### src/rtl/bit_scan_pkg.sv
// Shared definitions for the bit-scan scheduler.
//   state_t                - two-state scheduler FSM encoding
//   bs_idx_width(dw)       - index width for a request mask of dw bits
//   BS_DEFAULT_DATA_WIDTH  - default request-mask width
//   BS_DEFAULT_IDX_W       - index width at the default mask width
package bit_scan_pkg;

    typedef enum logic {
        IDLE = 1'b0,
        SCAN = 1'b1
    } state_t;

    localparam int BS_DEFAULT_DATA_WIDTH = 32;

    // Index width as a function of the mask width; used as a constant function.
    function automatic int bs_idx_width(input int dw);
        return $clog2(dw);
    endfunction

    localparam int BS_DEFAULT_IDX_W = bs_idx_width(BS_DEFAULT_DATA_WIDTH);

endpackage

### src/rtl/trailing_zeros.sv
// Trailing-zero counter.
//   DATA_WIDTH  - input width (power of two, >= 2)
//   din         - input vector
//   dout        - number of trailing zeros in din; equals DATA_WIDTH when din is 0
module trailing_zeros #(
    parameter int DATA_WIDTH = 32
) (
    input  logic [DATA_WIDTH-1:0]         din,
    output logic [$clog2(DATA_WIDTH):0]   dout
);

    localparam int CW = $clog2(DATA_WIDTH) + 1;

    // Scan from MSB down so the lowest set bit is the final assignment.
    always_comb begin
        dout = CW'(DATA_WIDTH);
        for (int i = DATA_WIDTH - 1; i >= 0; i--) begin
            if (din[i]) begin
                dout = CW'(i);
            end else begin
                dout = dout;
            end
        end
    end

endmodule

### src/rtl/bit_scan_scheduler.sv
// Bit-scan scheduler: accepts a request mask and emits the index of each set
// bit, lowest first, one per out_valid/out_ready handshake.
//   clk, reset          - clock, synchronous active-high reset
//   in_valid/in_ready   - mask handshake (ready only in IDLE)
//   in_mask             - set of pending requester bits
//   out_valid/out_ready - index handshake (valid throughout SCAN)
//   out_idx             - index of the lowest remaining set bit
//   out_last            - out_idx is the final index for this mask
//   out_seq             - indices already emitted for this mask
//   done                - one-cycle pulse after a mask is fully serviced
module bit_scan_scheduler
    import bit_scan_pkg::*;
#(
    parameter int DATA_WIDTH = BS_DEFAULT_DATA_WIDTH
) (
    input  logic                                  clk,
    input  logic                                  reset,
    input  logic                                  in_valid,
    output logic                                  in_ready,
    input  logic [DATA_WIDTH-1:0]                 in_mask,
    output logic                                  out_valid,
    input  logic                                  out_ready,
    output logic [bs_idx_width(DATA_WIDTH)-1:0]   out_idx,
    output logic                                  out_last,
    output logic [bs_idx_width(DATA_WIDTH):0]     out_seq,
    output logic                                  done
);

    localparam int IDX_W = bs_idx_width(DATA_WIDTH);
    localparam int SEQ_W = IDX_W + 1;

    state_t                 state_q, state_d;
    logic [DATA_WIDTH-1:0]  remaining_q, remaining_d;
    logic [SEQ_W-1:0]       seq_q, seq_d;
    logic                   done_q, done_d;
    logic [IDX_W:0]         tz_count;
    logic [DATA_WIDTH-1:0]  remaining_clr;
    logic                   is_last;

    trailing_zeros #(
        .DATA_WIDTH (DATA_WIDTH)
    ) u_tz (
        .din  (remaining_q),
        .dout (tz_count)
    );

    // Lowest-set-bit clear and single-bit detection on the remaining mask.
    always_comb begin
        remaining_clr = remaining_q & (remaining_q - DATA_WIDTH'(1));
        is_last       = (remaining_clr == {DATA_WIDTH{1'b0}});
    end

    // Outputs decoded purely from registered state.
    always_comb begin
        in_ready  = (state_q == IDLE);
        out_valid = (state_q == SCAN);
        out_idx   = tz_count[IDX_W-1:0];
        out_last  = is_last;
        out_seq   = seq_q;
        done      = done_q;
    end

    // Next-state logic for the scheduler FSM and its datapath.
    always_comb begin
        state_d     = state_q;
        remaining_d = remaining_q;
        seq_d       = seq_q;
        done_d      = 1'b0;
        case (state_q)
            IDLE: begin
                if (in_valid) begin
                    remaining_d = in_mask;
                    seq_d       = {SEQ_W{1'b0}};
                    if (in_mask != {DATA_WIDTH{1'b0}}) begin
                        state_d = SCAN;
                    end else begin
                        // Empty mask completes immediately without a beat.
                        done_d = 1'b1;
                    end
                end else begin
                    state_d = IDLE;
                end
            end
            SCAN: begin
                if (tz_count[IDX_W]) begin
                    // Empty mask in SCAN cannot occur normally; recover
                    // silently rather than present the all-zero code.
                    state_d = IDLE;
                end else if (out_ready) begin
                    remaining_d = remaining_clr;
                    seq_d       = seq_q + SEQ_W'(1);
                    if (is_last) begin
                        state_d = IDLE;
                        done_d  = 1'b1;
                    end else begin
                        state_d = SCAN;
                    end
                end else begin
                    state_d = SCAN;
                end
            end
            default: begin
                state_d     = IDLE;
                remaining_d = {DATA_WIDTH{1'b0}};
                seq_d       = {SEQ_W{1'b0}};
            end
        endcase
    end

    // State registers with synchronous reset taking priority.
    always_ff @(posedge clk) begin
        if (reset) begin
            state_q     <= IDLE;
            remaining_q <= {DATA_WIDTH{1'b0}};
            seq_q       <= {SEQ_W{1'b0}};
            done_q      <= 1'b0;
        end else begin
            state_q     <= state_d;
            remaining_q <= remaining_d;
            seq_q       <= seq_d;
            done_q      <= done_d;
        end
    end

endmodule

### config.mk
export PLATFORM = ihp-sg13g2
export DESIGN_NAME = bit_scan_scheduler
export DESIGN_NICKNAME = d
export VERILOG_FILES = /design/src/rtl/bit_scan_pkg.sv /design/src/rtl/trailing_zeros.sv /design/src/rtl/bit_scan_scheduler.sv
export SDC_FILE = /design/constraint.sdc
export NUM_CORES = 1
export LEC_CHECK = 0
export ABC_AREA = 0
export ABC_CLOCK_PERIOD_IN_PS = 5150
export BUFFER_PORTS_ARGS = -buffer_cell sg13g2_buf_2
export CORE_ASPECT_RATIO = 1.1
export CORE_UTILIZATION = 60
export DETAILED_ROUTE_END_ITERATION = 16
export PLACE_DENSITY = 0.93
export SLEW_MARGIN = 20
export SYNTH_ARGS = -nofsm -noshare
export SYNTH_HDL_FRONTEND = slang
export SYNTH_SLANG_ARGS = --single-unit
### constraint.sdc
create_clock -name clk -period 5.15 [get_ports clk]
set_clock_uncertainty 0.15 [all_clocks]
set_input_delay 1.545 -clock clk [delete_from_list [all_inputs] [get_ports clk]]
set_output_delay 1.545 -clock clk [all_outputs]
set_load 0.01 [all_outputs]
==> Yosys cells after proc, flatten, opt, wreduce, memory -nomap -nowiden <==
Index checks and enable logic that the tools add are counted.
{ "word_totals": {"register_bits": 40, "out_inout_bits": 15} }
{ "classes": {"n_mux": 52, "eq_ne": 3, "reduce_logical": 3, "add_sub_neg": 2, "n_bitwise": 2} }
{ "op_table": {"columns": ["op", "n"], "rows": [
  ["6-bit 2-to-1 mux", 35],
  ["32-bit 2-to-1 mux", 3],
  ["32-bit one-hot mux with 2 select lines", 1],
  ["32-bit AND", 1],
  ["32-bit logical NOT", 1],
  ["32-bit nonzero test", 1],
  ["32-bit by 1-bit subtractor with 32-bit output, second input constant", 1],
  ["6-bit one-hot mux with 2 select lines", 1],
  ["1-bit 2-to-1 mux", 10],
  ["6-bit by 1-bit adder with 6-bit output, second input constant", 1],
  ["2-bit != test, second input constant", 3],
  ["1-bit one-hot mux with 2 select lines", 2],
  ["3-bit AND reduction", 1],
  ["1-bit NOT", 1]
]} }

==> Logic depth before layout (Yosys ltp) <==
{ "depth": {"ltp_word": 34, "mapped_depth": 10} }

==> Cells and area by module <==
From an unflattened synthesis, not the netlist that was laid out.
{ "unflattened": {"hier_cells": 378, "area_unflattened_um2": 5162.5} }
{ "by_module_without_submodules": {"columns": ["module", "cells_per_inst", "instances", "area_each_um2"], "rows": [
  ["bit_scan_scheduler", 303, 1, 4480.3],
  ["trailing_zeros", 75, 1, 682.2]
]} }

==> Worst setup path before layout <==
OpenSTA, ideal clock, no wires.
{ "synth_timing": {"path_type": "register -> output", "startpoint": "register remaining_q[4]", "endpoint": "output port out_last", "t_arrival_ns": 1.402, "required_ns": 3.455, "path_stages_with_launch": 10, "slack_ns": 2.053, "cell_sequence": "dfrbpq_1 -> buf_16 -> nor4_2 -> nand4_1 -> buf_4 -> nor4_2 -> nand2b_1 -> nand3_1 -> or4_1 -> nor2_1"} }
{ "synth_via": {"elab_chain_len": 3} }
{ "synth_rtl": {"columns": ["element", "line", "source"], "rows": [
  ["start, declared", "bit_scan_scheduler.sv:33", "logic [DATA_WIDTH-1:0] remaining_q, remaining_d;"],
  ["start signal, assigned", "bit_scan_scheduler.sv:114", "remaining_q <= {DATA_WIDTH{1'b0}};"],
  ["start signal, assigned", "bit_scan_scheduler.sv:119", "remaining_q <= remaining_d;"],
  ["32-bit by 1-bit subtractor with 32-bit output", "bit_scan_scheduler.sv:49", "remaining_clr = remaining_q & (remaining_q - DATA_WIDTH'(1));"],
  ["32-bit AND (*)", "bit_scan_scheduler.sv:49", null],
  ["32-bit logical NOT (*)", "bit_scan_scheduler.sv:50", "is_last = (remaining_clr == {DATA_WIDTH{1'b0}});"],
  ["end, declared", "bit_scan_scheduler.sv:24", "output logic out_last,"]
]} }
Every way passes the cells marked *; elsewhere a longest branch is shown, timed or not.

==> Final worst setup path <==
{ "layout_timing": {"startpoint": "register remaining_q[0]", "endpoint": "output port out_last"} }
The elaborated chain is that of the path after synthesis.

==> impl_metrics.csv <==
group,metric,value,unit
outcome,status,"finished, final reports clean",
clocking,h-tree-depth,3,
routing,dr.pass1.iters,5,
clocking,cts_made_buffers,9,
clocking,cts-resized-gates,0,
yosys,netlist-cell-type-count,31,
timing,fanout_violations,0,
global_route,track_usage,10.1,%
timing,whs,151,ps
floorplan,die_x,124,um
run,max_cap_viol_count,0,
placement,place_hpwl,9890,um
pwr,p_total,775,uW
routing,metal3_length,5110,um
global_route,grt_antenna_before_repair,0,
timing,max_freq,254,MHz
floorplan,core,8390,um2
setup_path,rrSetupSlack,2600,ps
pwr,p_int,577,uW
layout,n_antenna_cell,0,
timing,maxSlewViolCount,0,
pwr,p_seq_share,59.3,%
setup_path,r2r-start,"remaining_q[0]",
floorplan,start_util,62.8,%
layout,nNetsFinal,525,
routing,metal2Wirelength,5850,um
worst_hold_path,hp-start,"out_seq[5]",
setup_path,crit_fanout,8,
yosys,yosys.area_share.simple,31.8,%
yosys,synth_flop_cell,"dfrbpq_1",
floorplan,fp.dieH,133,um
setup_path,cp.arrival,2250,ps
setup_path,worst_setup_path_start_kind,"register",
setup_path,path_delay_family,"simple AND/OR/NAND/NOR gates",
routing,first_iter_violations,303,
timing,period_share,76.5,%
floorplan,die_area,16600,um2
pwr,leakage,167,nW
pwr,switching_share,25.6,%
setup_path,crit_slowest_cell,"nand4_1",
global_route,grt_max_degree,9,
setup_path,ff2ff_path_depth,9,
setup_path,crit_path_cell_trace,"nor4_2 > nand4_1 > buf_1 > nor4_2 > nand2b_1 > nand3_1 > or4_1 > nor2_1 > buf_2",
clocking,cts_hold_buffers,0,
yosys,synth.avg_cell_area,13.6,um2
setup_path,slowest_delay,450,ps
placement,routabilityCongestion,0.503,
yosys,synth_comb_area_leader,"simple AND/OR/NAND/NOR gates",
clocking,cts_tree,"done",
setup_path,end_kind,"output port",
routing,route.detailed.drc,0,
pwr,p_comb_share,23.5,%
pwr,ir_drop,1.33,mV
worst_hold_path,min_to,"out_seq[5]",
routing,routed_via_density,6.88,
pwr,p_sw,198,uW
timing,maxSlewHeadroom,78.8,%
timing,finalSetupViolCount,0,
layout,final_common_cell,"nor2_1",
routing,metal4_length,1280,um
timing,tightest_slew,531,ps
pwr,p_clk_share,17.2,%
clocking,cts_setup_buffers,0,
setup_path,r2r-end,"remaining_q[2]",
placement,io_buffer_count,50,
yosys,synth_compound_area_share,24.7,%
routing,wirelength,12300,um
layout,stdcell_count,487,
yosys,yosysWarnings,1,
routing,wire_per_inst,25.2,um
floorplan,tapCellCount,0,
global_route,grt_pass1_vias,3123,
yosys,muxShareOfSynthArea,0.345,%
layout,syn2layout_area_growth,15.3,%
worst_hold_path,whs_path_depth,2,
yosys,yosysSeqAreaShare,37.2,%
clocking,clk_pin_slew,40,ps
floorplan,rows,25,
timing,hold_violations,0,
clocking,cts-root-buf,"buf_4",
clocking,cts_buffer_depth,2,
yosys,synthXorXnorAreaFrac,0,%
clocking,clk_latency,220,ps
yosys,synth_seq_cells,40,
routing,vias,3351,
placement,dp.cells,478,
global_route,grt_pass1_wl,19200,um
yosys,syn_inst,388,
setup_path,cp.required,3460,ps
floorplan,ioPinCount,51,
timing,min_period,3940,ps
setup_path,cp_num_buf_inv,2,
setup_path,critPathKind,"reg2out",
yosys,netlist_area,5270,um2
global_route,grt-ovfl-total,0,
layout,final_layout_size_suffix_gt1_share,14.2,%
timing,rsz0062_at_grt,"false",
routing,drtAntennaViolNets,0,
pwr,p_per_area,128,nW/um2
timing,fin_setup_tns,0,ps
layout,layout_common_cells,"nor2_1 (52), buf_2 (50), o21ai_1 (47), dfrbpq_1 (40), tiehi (40)",
setup_path,crit_top_cell,"nor4_2",
worst_hold_path,holdCritPathClass,"reg2reg",
clocking,cts_sinks,40,
power groups by stage:
stage / Clock [mW] / Combinational (mW) / Sequential [mW]
after floorplan: 0 / 0.126 / 0.459
after global routing: 0.147 / 0.200 / 0.461
after global placement: 0 / 0.174 / 0.463
final: 0.133 / 0.182 / 0.460
after detailed placement: 0 / 0.177 / 0.464
after CTS: 0.135 / 0.178 / 0.459
logic make-up (layout without fill, tap and decap cells):
family / after synthesis / in the layout
muxes: 1 / 1
DFF: 40 / 40
other: 1 / 40
AOI/OAI and AO/OA: 129 / 129
buffers and inverters: 37 / 97
and+or+nand+nor: 180 / 180
registers in the layout, summed over array words and instances, names as in the netlist:
name,count
remaining_q,32
out_seq,6
done,1
out_valid,1
worst max path at each step:
| stage | from | to | slack [ps] | cells past startpoint |
|---|---|---|---|---|
| CTS | remaining_q[1] | out_last | 1240 | 9 |
| detailed placement | remaining_q[1] | out_last | 1500 | 9 |
| global route | remaining_q[2] | out_last | 1040 | 9 |
| floorplan | remaining_q[4] | out_last | 2050 | 9 |
| global placement | remaining_q[0] | out_last | 1610 | 9 |
| finish | remaining_q[0] | out_last | 1210 | 9 |
worst reg2reg max path: cells and delay by family (launching register included):
| kind | cells | stage delay [ps] |
|---|---|---|
| simple gates | 4 | 1280 |
| compound gates | 3 | 380 |
| flops | 1 | 230 |
| buf+inv | 2 | 380 |
final cells by class:
cell class / instances / area (um2)
Clock buffer: 9 / 131
Fill cell: 429 / 2320
Inverter: 15 / 81.6
Multi-Input combinational cell: 310 / 2990
Sequential cell: 40 / 1960
Tie cell: 40 / 290
Timing Repair Buffer: 73 / 621
cell usage after synthesis (2+ instances only):
master / instances / area, um2
nor3_1: 12 / 109
or4_1: 7 / 102
o21ai_1: 47 / 426
nand3b_1: 2 / 25.4
nand2b_1: 15 / 136
nor4_1: 17 / 185
nand4_1: 7 / 76.2
or2_1: 6 / 54.4
inv_1: 15 / 81.6
nand2_1: 26 / 189
a21o_1: 14 / 178
a21oi_1: 38 / 345
nor4_2: 6 / 131
buf_1: 14 / 102
buf_2: 4 / 36.3
dfrbpq_1: 40 / 1960
and2_1: 7 / 63.5
a21oi_2: 2 / 29.0
a221oi_1: 5 / 72.6
buf_4: 3 / 43.5
nor2b_1: 3 / 27.2
a22oi_1: 23 / 250
nor2_1: 52 / 377
nand3_1: 16 / 145
per-layer routing:
metal   share of wire, %  global-route usage [%]  up-vias
Metal2                48                    27.2     1515
Metal3                42                    14.5      227
Metal5             0.098                       0        -
Metal1                 -                       -     1605
Metal4                10                   0.518        4
through the flow:
step                setup slack (ps)  instance area (um2)  util, %
floorplan                       2050                 5550        -
global placement                1610                 5940     70.8
detailed placement              1500                 5940     70.8
CTS                             1240                 6070     72.4
global route                    1040                 6070     72.4
finish                          1210                 6070     72.4
(Power assumes the default switching activity.)
